**src/rtl/stream_mux_rr.sv**
```systemverilog
// rtl/stream_mux_rr.sv - registered N:1 stream multiplexer with explicit or round-robin channel select
module stream_mux_rr #(
  parameter int NUM_CH = 16,
  parameter int DATA_W = 8,
  parameter int SEL_W  = $clog2(NUM_CH)
) (
  input  logic                     clk,
  input  logic                     rst,
  input  logic                     mode,
  input  logic [SEL_W-1:0]         select,
  input  logic [NUM_CH*DATA_W-1:0] data_in,
  input  logic [NUM_CH-1:0]        valid_in,
  output logic [NUM_CH-1:0]        ready_out,
  output logic [DATA_W-1:0]        data_out,
  output logic [SEL_W-1:0]         chan_out,
  output logic                     valid_out,
  input  logic                     ready_in
);

  logic              load;
  logic              grant_vld;
  logic [SEL_W-1:0]  grant_idx;
  logic [SEL_W-1:0]  rr_ptr;
  logic [SEL_W-1:0]  rr_off;
  logic [SEL_W-1:0]  rr_next;
  logic [SEL_W:0]    rr_sum;
  logic [NUM_CH-1:0] rot;
  logic [DATA_W-1:0] grant_data;

  assign load = !valid_out || ready_in;

  // Rotate valids so bit 0 is the channel at rr_ptr; lowest set bit is the winner's offset.
  assign rot = NUM_CH'({valid_in, valid_in} >> rr_ptr);

  always_comb begin
    rr_off = '0;
    for (int i = NUM_CH - 1; i >= 0; i--) begin
      if (rot[i]) rr_off = SEL_W'(i);
    end
    rr_sum = {1'b0, rr_ptr} + {1'b0, rr_off};
    if (rr_sum >= (SEL_W+1)'(NUM_CH)) rr_sum = rr_sum - (SEL_W+1)'(NUM_CH);
  end

  always_comb begin
    grant_vld = 1'b0;
    grant_idx = '0;
    if (mode) begin
      grant_vld = |valid_in;
      grant_idx = rr_sum[SEL_W-1:0];
    end else begin
      for (int k = 0; k < NUM_CH; k++) begin
        if (select == SEL_W'(k) && valid_in[k]) begin
          grant_vld = 1'b1;
          grant_idx = SEL_W'(k);
        end
      end
    end
  end

  always_comb begin
    grant_data = '0;
    ready_out  = '0;
    for (int k = 0; k < NUM_CH; k++) begin
      if (grant_idx == SEL_W'(k)) grant_data = data_in[k*DATA_W +: DATA_W];
      ready_out[k] = !rst && load && grant_vld && (grant_idx == SEL_W'(k));
    end
  end

  assign rr_next = (grant_idx == SEL_W'(NUM_CH - 1)) ? '0 : grant_idx + SEL_W'(1);

  always_ff @(posedge clk) begin
    if (rst) begin
      data_out  <= '0;
      chan_out  <= '0;
      valid_out <= 1'b0;
      rr_ptr    <= '0;
    end else if (load) begin
      if (grant_vld) begin
        data_out  <= grant_data;
        chan_out  <= grant_idx;
        valid_out <= 1'b1;
        if (mode) rr_ptr <= rr_next;
      end else begin
        valid_out <= 1'b0;
      end
    end
  end

endmodule

```
**config.mk**
```make
export PLATFORM = asap7
export DESIGN_NAME = stream_mux_rr
export DESIGN_NICKNAME = d
export VERILOG_FILES = /design/src/rtl/stream_mux_rr.sv
export SDC_FILE = /design/constraint.sdc
export NUM_CORES = 1
export LEC_CHECK = 0
export ABC_AREA = 0
export ABC_CLOCK_PERIOD_IN_PS = 720
export BUFFER_PORTS_ARGS = -buffer_cell BUFx2_ASAP7_75t_R
export CORE_MARGIN = 1.5
export CORE_UTILIZATION = 52
export CORNER = BC
export CTS_CLUSTER_SIZE = 10
export DETAILED_ROUTE_END_ITERATION = 8
export PLACE_DENSITY_LB_ADDON = 0.05
export SLEW_MARGIN = 10
export SYNTH_ARGS = -nofsm -noshare
export SYNTH_HDL_FRONTEND = slang
export SYNTH_SLANG_ARGS = --single-unit
```
**constraint.sdc**
```tcl
# times in ps, capacitances in fF
create_clock -name clk -period 720 [get_ports clk]
set_input_delay 144 -clock clk [delete_from_list [all_inputs] [get_ports clk]]
set_output_delay 144 -clock clk [all_outputs]
set_load 3 [all_outputs]
```
==> results of run 1 <==
## area by class of cell
| class | instances | share of cell area |
|---|---|---|
| Sequential cell | 17 | 0.0686 |
| Tap cell | 76 | 0.0307 |
| Inverter | 44 | 0.0270 |
| Multi-Input combinational cell | 429 | 0.671 |
| Timing Repair Buffer | 190 | 0.194 |
| Clock buffer | 4 | 0.00908 |
## registers in the layout (all words and copies together), names as in the netlist
signal / flops
rr_ptr: 4
valid_out: 1
data_out: 8
chan_out: 4
## stage by stage
stage / hold WS [ps] / util / total power (µW) / cell area, µm² / std cells
after floorplan: 55.5 / - / 309 / 58.7 / 529
after global placement: 51.7 / 0.659 / 355 / 71.6 / 756
after detailed placement: 51.6 / 0.659 / 357 / 71.6 / 756
after CTS: 52.6 / 0.665 / 393 / 72.3 / 760
after global routing: 54.2 / 0.665 / 409 / 72.3 / 760
final: 52.6 / 0.665 / 397 / 72.3 / 760
## worst min path at each step
stage                                     to  cells after the start
global route        chan_out[1]$_SDFFE_PP0P_                      2
floorplan           chan_out[2]$_SDFFE_PP0P_                      2
detailed placement  chan_out[0]$_SDFFE_PP0P_                      2
global placement    chan_out[1]$_SDFFE_PP0P_                      2
finish              chan_out[0]$_SDFFE_PP0P_                      2
CTS                 chan_out[0]$_SDFFE_PP0P_                      2
## metal layers
layer / GRT usage / share of wire
M2: 0.283 / 0.33
M3: 0.226 / 0.43
M4: 0.0349 / 0.15
M5: 0.0552 / 0.093
M6: 0 / 0
M7: 0 / 0
## cells in the mapped netlist, types with 2 or more instances
master / number / share of area
AO21x1: 32 / 0.048
BUFx6f: 2 / 0.0050
AO221x1: 32 / 0.080
AO31x2: 2 / 0.0080
OR3x1: 16 / 0.024
AOI21x1: 19 / 0.038
OA31x2: 5 / 0.019
OA211x2: 36 / 0.072
AOI22x1: 3 / 0.0075
AND2x2: 44 / 0.066
XNOR2x2: 6 / 0.016
AND4x1: 12 / 0.021
OAI21x1: 7 / 0.014
OR5x1: 2 / 0.0040
AO22x1: 7 / 0.016
AO222x2: 2 / 0.0060
NAND2x1: 30 / 0.045
NOR2x1: 8 / 0.012
BUFx2: 30 / 0.037
BUFx3: 5 / 0.0075
OA21x2: 39 / 0.068
NOR3x1: 10 / 0.027
AOI211x1: 18 / 0.054
DFFHQNx1: 17 / 0.084
INVx1: 43 / 0.032
AO32x1: 20 / 0.040
OR2x2: 8 / 0.012
OR4x1: 31 / 0.054
OA221x2: 2 / 0.0080
OA22x2: 6 / 0.015
AND3x1: 27 / 0.040
## worst min-delay path, delay by kind of cell, from the launching register on
kind	cells	cell delay, ps
AOI/OAI and AO/OA	1	21
buffers and inverters	1	7
DFF	1	38
## cell families (layout without fill, tap and decap cells)
logic type,after synthesis,count (layout)
AND/OR/NAND/NOR,189,189
buffers and inverters,83,238
AO/OA/AOI/OAI,231,231
adder cells (fa/ha/maj),1,1
XOR/XNOR,8,8
flip-flops,17,17
## where the power goes
part	total [µW]	switching (µW)	internal, µW
sequential	48.8	2.37	46.5
clock	37.3	13.2	24.1
combinational	311	164	146
total	397	180	217
==> out/qor.txt, run 1 <==
Dpl hpwl -> 1670 µm
Synthesis warning total -> 1
Worst EP required -> 576 ps
RR Endpoint -> data_out[7]$_SDFFE_PP0P_
Clock Skew -> 3.12 ps
Dominant synthesized flop cell -> DFFHQNx1
# Post-CTS Setup Buffers -> 0
Routability cong. -> 0.603
DRT iter0 DRCs -> 254
Slowest CP cell -> OA211x2
H-tree depth -> 1
Global route overflow -> 0
Syn Inst Count -> 529
Max Buffers Root-to-Sink -> 2
Origin of the worst setup path -> rr_ptr[2]$_SDFFE_PP0P_
Total Routing Usage GR -> 0.123
Crit-path max cell delay -> 53 ps
Nets -> 838
Status -> finished clean
Pleak -> 0.0441 µW
Critical path's top delay family -> compound AO/OA/AOI/OAI gates
Yosys reg bits -> 17
RSZ-0062 raised after global routing -> false
Ratio of cells with drive above 1 in the final layout -> 0.507
Least-Margin Pin Slew -> 142 ps
Most common cell after layout, fill and taps aside -> BUFx2
WL M2 -> 649 µm
Starting Density -> 0.540
CTS Root Cell -> BUFx2
R2R depth -> 20
VDD IR max -> 3690 µV
CP Launch Type -> flop
Setup_tns -> 0 ps
Final number of setup-violating endpoints -> 0
M3 WL -> 860 µm
Final period util -> 0.952
Post-route ant nets -> 0
Worst Hold Class -> flop to flop
Pwr dens -> 5490 nW/µm²
Worst path depth -> 19
DRC viols -> 0
Final setup margin -> 34.4 ps
Full die area -> 186 µm²
Syn Nets -> 682
Die Y -> 13.6 µm
CTS Buf Count -> 3
Total Routed Length -> 1990 µm
Reg-to-reg slack, setup -> 150 ps
CTS Hold Buffers Added -> 0
Compound-Gate Fraction of Synth Area -> 0.494
RR Startpoint -> rr_ptr[2]$_SDFFE_PP0P_
Crit path top cell by count -> AND2x2
Simple-gate share of the synthesized area -> 0.306
Fmax -> 1460 MHz
Worst-Skew Late Latency -> 35 ps
Crit path DAT -> 542 ps
Async S/R FF share, synth -> 0
Number of max-cap violations -> 0
XOR/XNOR share of the synthesized area -> 0.0221
Via count -> 6433
Leading cell types in the layout, fill and taps excluded -> 183 x BUFx2, 44 x AND2x2, 43 x INVx1, 39 x OA21x2, 36 x OA211x2
Buf+Inv Stages, Crit Path -> 5
Multi-input logic area -> 48.5 µm²
CTS Sinks -> 17
Adder-Cell Fraction of Synth Area -> 0.00348
Largest net degree at the start of global routing -> 47
Vias in the first global route -> 5821
Area delta synth->final -> 23.1%
Hold Path Origin -> chan_out[0]$_SDFFE_PP0P_
Fill cells -> 664
Avg WL per Cell -> 2.62 µm
Core Region -> 109 µm²
Synth unique cells -> 39
Largest family of logic cells by synthesized area -> compound AO/OA/AOI/OAI gates
# rows -> 38
Clock slew at reported path FFs -> 26 ps
Register area share after synthesis -> 0.0845
Vias per std cell -> 8.46
Io pins -> 181
Mapped Area -> 58.7 µm²
Die width -> 13.6 µm
CTS tree -> done
Rel. slew slack -> 0.555
DR WL M4 -> 297 µm
Mapped Avg Cell Area -> 0.111 µm²
Crit path max fanout -> 23
Dpl ws -> 45.4 ps
Post-CTS sizing -> 0
Crit-path cells -> BUFx3, INVx1, OA211x2, OR3x1, OA21x2, OA211x2, NAND2x1, AO31x2, AO21x1, AND2x2, FAx1, AND2x2, NOR2x1, INVx1, AO22x1, BUFx3, AND3x1, AND2x2, BUFx2
Seq. cell area -> 4.96 µm²
Final critical-path required period -> 686 ps
CP Capture Type -> output pin
End point of the critical path -> ready_out[4]
Buffers on Ports -> 180
WS Path Type -> flop to output pin
First-pass GRT wire length -> 2950 µm
Antenna Diode Count -> 0
Final Hold Fails -> 0
Fin. max-slew vios -> 0
1st-pass router iterations -> 4
Power figures use the tool's default switching activity.
==> run 2, diff against run 1 <==
- ABC_AREA: 0 -> 1
- CORE_UTILIZATION: 52 -> 54
- CTS_CLUSTER_DIAMETER: unset -> 8
==> run 2 against run 1 <==
Total power is 23% higher. Wire length grew 5.8%. Non-clock buffer count up 2. Setup slack got worse by 13 ps. Sequential cell count did not move. Clock skew down 1.3 ps. Maximum frequency decreased by 1.9%. Register-to-register slack better by 20 ps. First-iteration DRC count is 70% lower. Design area grew 21%.
==> out/qor.txt, run 2 <==
Reg-to-reg slack, setup -> 169 ps (+20 ps)
Post-place instance area -> 86.9 µm² (+21%)
Final period util -> 0.971 (+0.0184)
Register area share after synthesis -> 0.0667 (-0.0178)
Crit-path max cell delay -> 30 ps (-23 ps)
Post-route ant nets -> 0 (unchanged)
Yosys reg bits -> 17 (unchanged)
Final Hold Fails -> 0 (unchanged)
First-pass GRT wire length -> 3190 µm (+8.1%)
Buffers on Ports -> 180 (unchanged)
CP Capture Type -> output pin
Post-synth top cells -> 143 x INVx1, 93 x NAND2x1, 85 x NOR2x1, 77 x AOI21x1, 59 x AO21x1
Clock slew at reported path FFs -> 16 ps (-10 ps)
Synth unique cells -> 42 (+7.7%)
Starting Density -> 0.547 (+0.00627)
DRT iter0 DRCs -> 77 (-70%)
Total Routing Usage GR -> 0.114 (-0.00899)
Leading cell types in the layout, fill and taps excluded -> 180 x BUFx2, 142 x INVx1, 93 x NAND2x1, 84 x NOR2x1, 77 x AOI21x1
Least-Margin Pin Slew -> 102 ps (-40.6 ps)
Worst Hold Class -> flop to flop
Largest net degree at the start of global routing -> 37 (-21%)
Setup_tns -> 0 ps (unchanged)
Vias in the first global route -> 6500 (+12%)
Vias per std cell -> 6.79 (-20%)
Max Buffers Root-to-Sink -> 2 (unchanged)
Clock Skew -> 1.85 ps (-1.27 ps)
Status -> finished clean
CTS tree -> done
CTS Hold Buffers Added -> 0 (unchanged)
Pwr dens -> 5550 nW/µm² (+1.1%)
Global route overflow -> 0 (unchanged)
1st-pass router iterations -> 3 (-1)
GR Util M3 -> 0.249 (+0.0224)
Avg WL per Cell -> 2.10 µm (-20%)
H-tree depth -> 1 (unchanged)
CTS Buf Count -> 3 (unchanged)
CP Launch Type -> input pin
Ratio of cells with drive above 1 in the final layout -> 0.326 (-0.182)
CTS Root Cell -> BUFx4
Top cells by area, synth -> AOI21x1 12%, NAND2x1 11%, NOR2x1 10%
VDD IR max -> 1500 µV (-59%)
Cell taking the most area after synthesis -> AOI21x1
Crit path DAT -> 555 ps (+13 ps)
Slowest CP cell -> FAx1
Routability cong. -> 0.596 (-1.1%)
RSZ-0062 raised after global routing -> false
Dpl hpwl -> 1810 µm (+8.3%)
DRC viols -> 0 (unchanged)
Crit path max fanout -> 10 (-57%)
Syn Inst Count -> 746 (+41%)
Final number of setup-violating endpoints -> 0 (unchanged)
Syn Nets -> 899 (+32%)
Fmax -> 1430 MHz (-1.9%)
Max reg flops -> 8 (unchanged)
Synthesis warning total -> 1 (unchanged)
Final critical-path required period -> 699 ps (+13.2 ps)
Rel. slew slack -> 0.682 (+0.127)
Non-Filler Instances -> 1004 (+32%)
Dominant synthesized flop cell -> DFFHQNx1
Mapped Area -> 74.4 µm² (+27%)
Nets -> 1072 (+28%)
Worst EP required -> 576 ps (about the same)
Fill cells -> 861 (+30%)
M4 Use GR -> 0.0234 (-0.0114)
Top reg by flops -> data_out
# rows -> 43 (+13%)
Number of max-cap violations -> 0 (unchanged)
Via count -> 6820 (+6.0%)
Area delta synth->final -> 17.8%
Largest regs -> data_out (8), chan_out (4), rr_ptr (4)
Final instance area -> 87.6 µm² (+21%)
Top-count cell post-synth -> INVx1
Final core utilization -> 0.644 (-0.0215)
Post-Place Cells -> 999 (+32%)
Fin. max-slew vios -> 0 (unchanged)
Async S/R FF share, synth -> 0 (unchanged)
Pleak -> 0.0529 µW (+20%)
Die Y -> 14.7 µm (+8.2%)
Mapped Avg Cell Area -> 0.0997 µm² (-10%)
Most common cell after layout, fill and taps aside -> BUFx2
Power, Total -> 486 µW (+23%)
Antenna Diode Count -> 0 (unchanged)
Total Routed Length -> 2110 µm (+5.8%)
WS Path Type -> input pin to output pin
Full die area -> 217 µm² (+17%)
Synth top area share -> 0.121 (+0.0363)
Busiest grt layer -> M3
Worst-Skew Late Latency -> 38 ps (+3 ps)
Core Region -> 136 µm² (+25%)
Die width -> 14.7 µm (+8.2%)
Io pins -> 181 (unchanged)
CTS Sinks -> 17 (unchanged)
M2 usage -> 0.247 (-0.0368)
## run 2: changes by cell type after synthesis, sizes merged, moves of 29 or more
cell and delta:
INV +111, NOR2 +85, NAND2 +72, AOI21 +58, OAI21 +51, AO221 -32
OA211 -32, OR4 -31, AO21 +29
## run 2: area by class of cell
cell class	instances	area, µm²	area share
multi-input combinational	550	58.2	0.665
timing repair buffer	192	14.2	0.162
inverter	155	7.13	0.0814
sequential	17	4.96	0.0566
tap	86	2.51	0.0286
clock buffer	4	0.539	0.00616
## run 2: final timing paths
kind	from	endpoint	cells after the start
max reg2reg	rr_ptr[0]$_SDFFE_PP0P_	data_out[7]$_SDFFE_PP0P_	28
min	data_out[0]$_SDFFE_PP0P_	data_out[0]$_SDFFE_PP0P_	2
min reg2reg	data_out[0]$_SDFFE_PP0P_	data_out[0]$_SDFFE_PP0P_	2
max	valid_in[10]	ready_out[11]	25
## run 2: worst max-delay path, delay by kind of cell
kind	cells	cell delay [ps]
buffers and inverters	7	107
AO/OA/AOI/OAI	9	126
adder cells (fa/ha/maj)	1	30
AND/OR/NAND/NOR	8	141
## run 2: where the power goes
group / switching [µW] / internal, µW
sequential: 4.32 / 46.7
clock: 11.6 / 19.3
combinational: 253 / 151
total: 269 / 217
## run 2: kinds of logic after synthesis
group | share of synthesized area
xor gates and xnor gates | 0.00431
buffers and inverters | 0.151
AOI/OAI and AO/OA | 0.373
and+or+nand+nor | 0.402
DFF | 0.0667
adders and majority gates | 0.00274
## run 2: metal layers
layer	routed length, µm	vias up
M7	0	-
M6	0	0
M5	94	0
M4	255	90
M3	1040	472
M2	724	3492
M1	-	2766
## run 2: stage by stage
stage	setup slack (ps)	hold WS, ps
floorplan	64.3	44.0
global placement	5.48	45.0
detailed placement	-1.54	45.4
global route	2.80	47.7
finish	21.2	45.6
CTS	4.89	45.7
## run 2: timing repair
item                                    CTS  global route
endpoints found under the setup margin    1             3
setup buffers                             0             1
resized for setup                         1             4
==> run 3, diff against run 2 <==
- CAP_MARGIN: unset -> 20
- CORE_ASPECT_RATIO: unset -> 0.6
==> run 3 against run 2 <==
Utilization increased by 0.58 points. Sequential power increased by 3%. Combinational power increased by 2%. Die area increased by 1.1%. Worst hold slack improved by 0.48 ps. Non-clock buffer count increased by 7. Register-to-register slack got worse by 13 ps. Global-route usage increased by 0.37 points. First-iteration DRC count increased by 42%. Setup slack got worse by 9.9 ps. Critical path depth unchanged. Maximum frequency decreased by 1.4%. Critical path type unchanged. Critical endpoint is now ready_out[9]. Largest cell class unchanged.
==> out/qor.txt, run 3 (same netlist as run 2, synthesis figures left out) <==
Clock slew at reported path FFs -> 16 ps (about the same)
Crit-path max cell delay -> 32 ps (+2 ps)
Most common cell after layout, fill and taps aside -> BUFx2
Die width -> 18.2 µm (+23%)
RR Startpoint -> rr_ptr[0]$_SDFFE_PP0P_
Pleak -> 0.0535 µW (+1.1%)
Largest net degree at the start of global routing -> 28 (-24%)
Psw -> 276 µW (+2.4%)
Hold Path Origin -> chan_out[0]$_SDFFE_PP0P_
CTS Sinks -> 17 (unchanged)
Reg power frac -> 0.106 (about the same)
Io pins -> 181 (unchanged)
WS Path Type -> input pin to output pin
RR Endpoint -> data_out[3]$_SDFFE_PP0P_
Sw frac -> 0.556 (+0.00223)
CP Capture Type -> output pin
DRC viols -> 0 (unchanged)
Clk pwr share -> 0.064 (about the same)
CTS Root Cell -> BUFx4
Area delta synth->final -> 17.7% (about the same)
Ratio of cells with drive above 1 in the final layout -> 0.331 (+0.00510)
VDD IR max -> 1910 µV (+28%)
Fin Hold WS -> 46.1 ps (+0.485 ps)
DRT iter0 DRCs -> 109 (+42%)
Via count -> 7101 (+4.1%)
R2R depth -> 29 (+3.6%)
Crit path top cell by count -> OAI21x1
1st-pass router iterations -> 4 (+1)
Clock Skew -> 1.53 ps (-0.321 ps)
Worst EP required -> 576 ps (about the same)
Final critical-path required period -> 709 ps (+9.91 ps)
Combinational share of power -> 0.830 (about the same)
Max reg flops -> 8 (unchanged)
Status -> finished clean
Avg WL per Cell -> 2.21 µm (+5.1%)
Total Routed Length -> 2190 µm (+3.7%)
Routability cong. -> 0.619 (+3.9%)
CP Launch Type -> input pin
Nets -> 1079 (+0.65%)
Fmax -> 1410 MHz (-1.4%)
Number of max-cap violations -> 0 (unchanged)
Worst Hold Class -> flop to flop
Global route overflow -> 0 (unchanged)
Rel. slew slack -> 0.712 (+0.0303)
Fin. max-slew vios -> 0 (unchanged)
Starting Density -> 0.552 (+0.00538)
Vias per std cell -> 7.17 (+5.5%)
Slowest CP cell -> FAx1
Worst Hold End -> chan_out[0]$_SDFFE_PP0P_
CTS Hold Buffers Added -> 0 (unchanged)
Top reg by flops -> data_out
Pwr dens -> 5670 nW/µm² (+2.0%)
Crit path DAT -> 565 ps (+10 ps)
WHS Path Cells -> 2 (unchanged)
Setup_tns -> 0 ps (unchanged)
Worst-Skew Late Latency -> 38 ps (about the same)
Dpl hpwl -> 1920 µm (+5.7%)
H-tree depth -> 1 (unchanged)
Core Region -> 135 µm² (-0.98%)
Buffers on Ports -> 180 (unchanged)
Post-route ant nets -> 0 (unchanged)
CTS tree -> done
CTS Buf Count -> 3 (unchanged)
Full die area -> 219 µm² (+1.1%)
Total Routing Usage GR -> 0.117 (+0.00372)
Die Y -> 12.1 µm (-18%)
# rows -> 33 (-23%)
Final number of setup-violating endpoints -> 0 (unchanged)
Vias in the first global route -> 6639 (+2.1%)
Antenna Diode Count -> 0 (unchanged)
Final period util -> 0.984 (+0.0138)
Least-Margin Pin Slew -> 92.1 ps (-9.69 ps)
Largest regs -> data_out (8), chan_out (4), rr_ptr (4)
Final Hold Fails -> 0 (unchanged)
Reg-to-reg slack, setup -> 156 ps (-13 ps)
Internal Power -> 220 µW (+1.4%)
Leading cell types in the layout, fill and taps excluded -> 180 x BUFx2, 142 x INVx1, 93 x NAND2x1, 85 x NOR2x1, 77 x AOI21x1
First-pass GRT wire length -> 3350 µm (+5.2%)
Max Buffers Root-to-Sink -> 2 (unchanged)
Crit path max fanout -> 9 (-1)
[run 3: cell types whose count changed in the layout (fill, tap and decap cells not counted)]
cell	before	now
BUFx3	11	19
DFFHQNx1	17	16
NOR2x2	9	8
DFFHQNx2	0	1
NOR2x1	84	85
BUFx6f	1	0
[run 3: per-layer routing]
| layer | GRT usage | vias up | wire length [µm] |
|---|---|---|---|
| M1 | - | 2780 | - |
| M2 | 0.300 | 3605 | 841 |
| M3 | 0.191 | 596 | 846 |
| M4 | 0.0504 | 118 | 355 |
| M5 | 0.0370 | 2 | 143 |
| M6 | 0 | 0 | 0 |
| M7 | 0 | - | 0 |
[run 3: power groups by stage]
| stage | Sequential, µW | Combinational (µW) | Clock (µW) |
|---|---|---|---|
| 2_1_floorplan | 51.7 | 360 | 0 |
| 5_1_grt | 53.0 | 429 | 32.5 |
| 3_5_place_dp | 53.8 | 403 | 0 |
| 4_1_cts | 52.7 | 404 | 31.3 |
| 3_3_place_gp | 53.6 | 400 | 0 |
| 6_report | 52.7 | 412 | 31.6 |
[run 3: how the worst max path moves through the flow]
| stage | to | startpoint | depth (start not counted) | slack [ps] |
|---|---|---|---|---|
| final | ready_out[9] | valid_in[7] | 25 | 11 |
| after global routing | ready_out[9] | valid_in[7] | 25 | -0.5 |
| after CTS | ready_out[9] | valid_in[7] | 25 | 8 |
| after detailed placement | ready_out[9] | valid_in[7] | 25 | -9 |
| after global placement | ready_out[9] | valid_in[7] | 25 | 0.4 |
| after floorplan | ready_out[6] | valid_in[7] | 23 | 64 |
[run 3: timing repair]
action                     in CTS  in global routing
setup buffers                   0                  5
setup endpoints to repair       1                  3
resized for setup               3                  2
[run 3: per-stage QoR]
step / power, µW / cell area, µm² / util / instances / worst slack (ps)
finish: 496 / 87.5 / 0.650 / 991 / 11.3
global route: 514 / 87.5 / 0.650 / 991 / -0.450
CTS: 488 / 87.1 / 0.646 / 986 / 7.87
detailed placement: 457 / 86.5 / 0.642 / 982 / -9.09
global placement: 454 / 86.5 / 0.642 / 982 / 0.402
floorplan: 411 / 74.4 / - / 746 / 64.3
[run 3: cell type report]
type                            count  area (µm²)
Clock buffer                        4       0.539
Tap cell                           66        1.92
Multi-Input combinational cell    550        58.2
Fill cell                         824        47.2
Inverter                          155        7.13
Timing Repair Buffer              199        14.8
Sequential cell                    17        4.97
[run 3: worst max-delay path: cells and delay by family]
kind                     cells  cell delay (ps)
adder cells (fa/ha/maj)      1               32
buffers and inverters        6               90
AO/OA/AOI/OAI                8              103
AND/OR/NAND/NOR             10              187
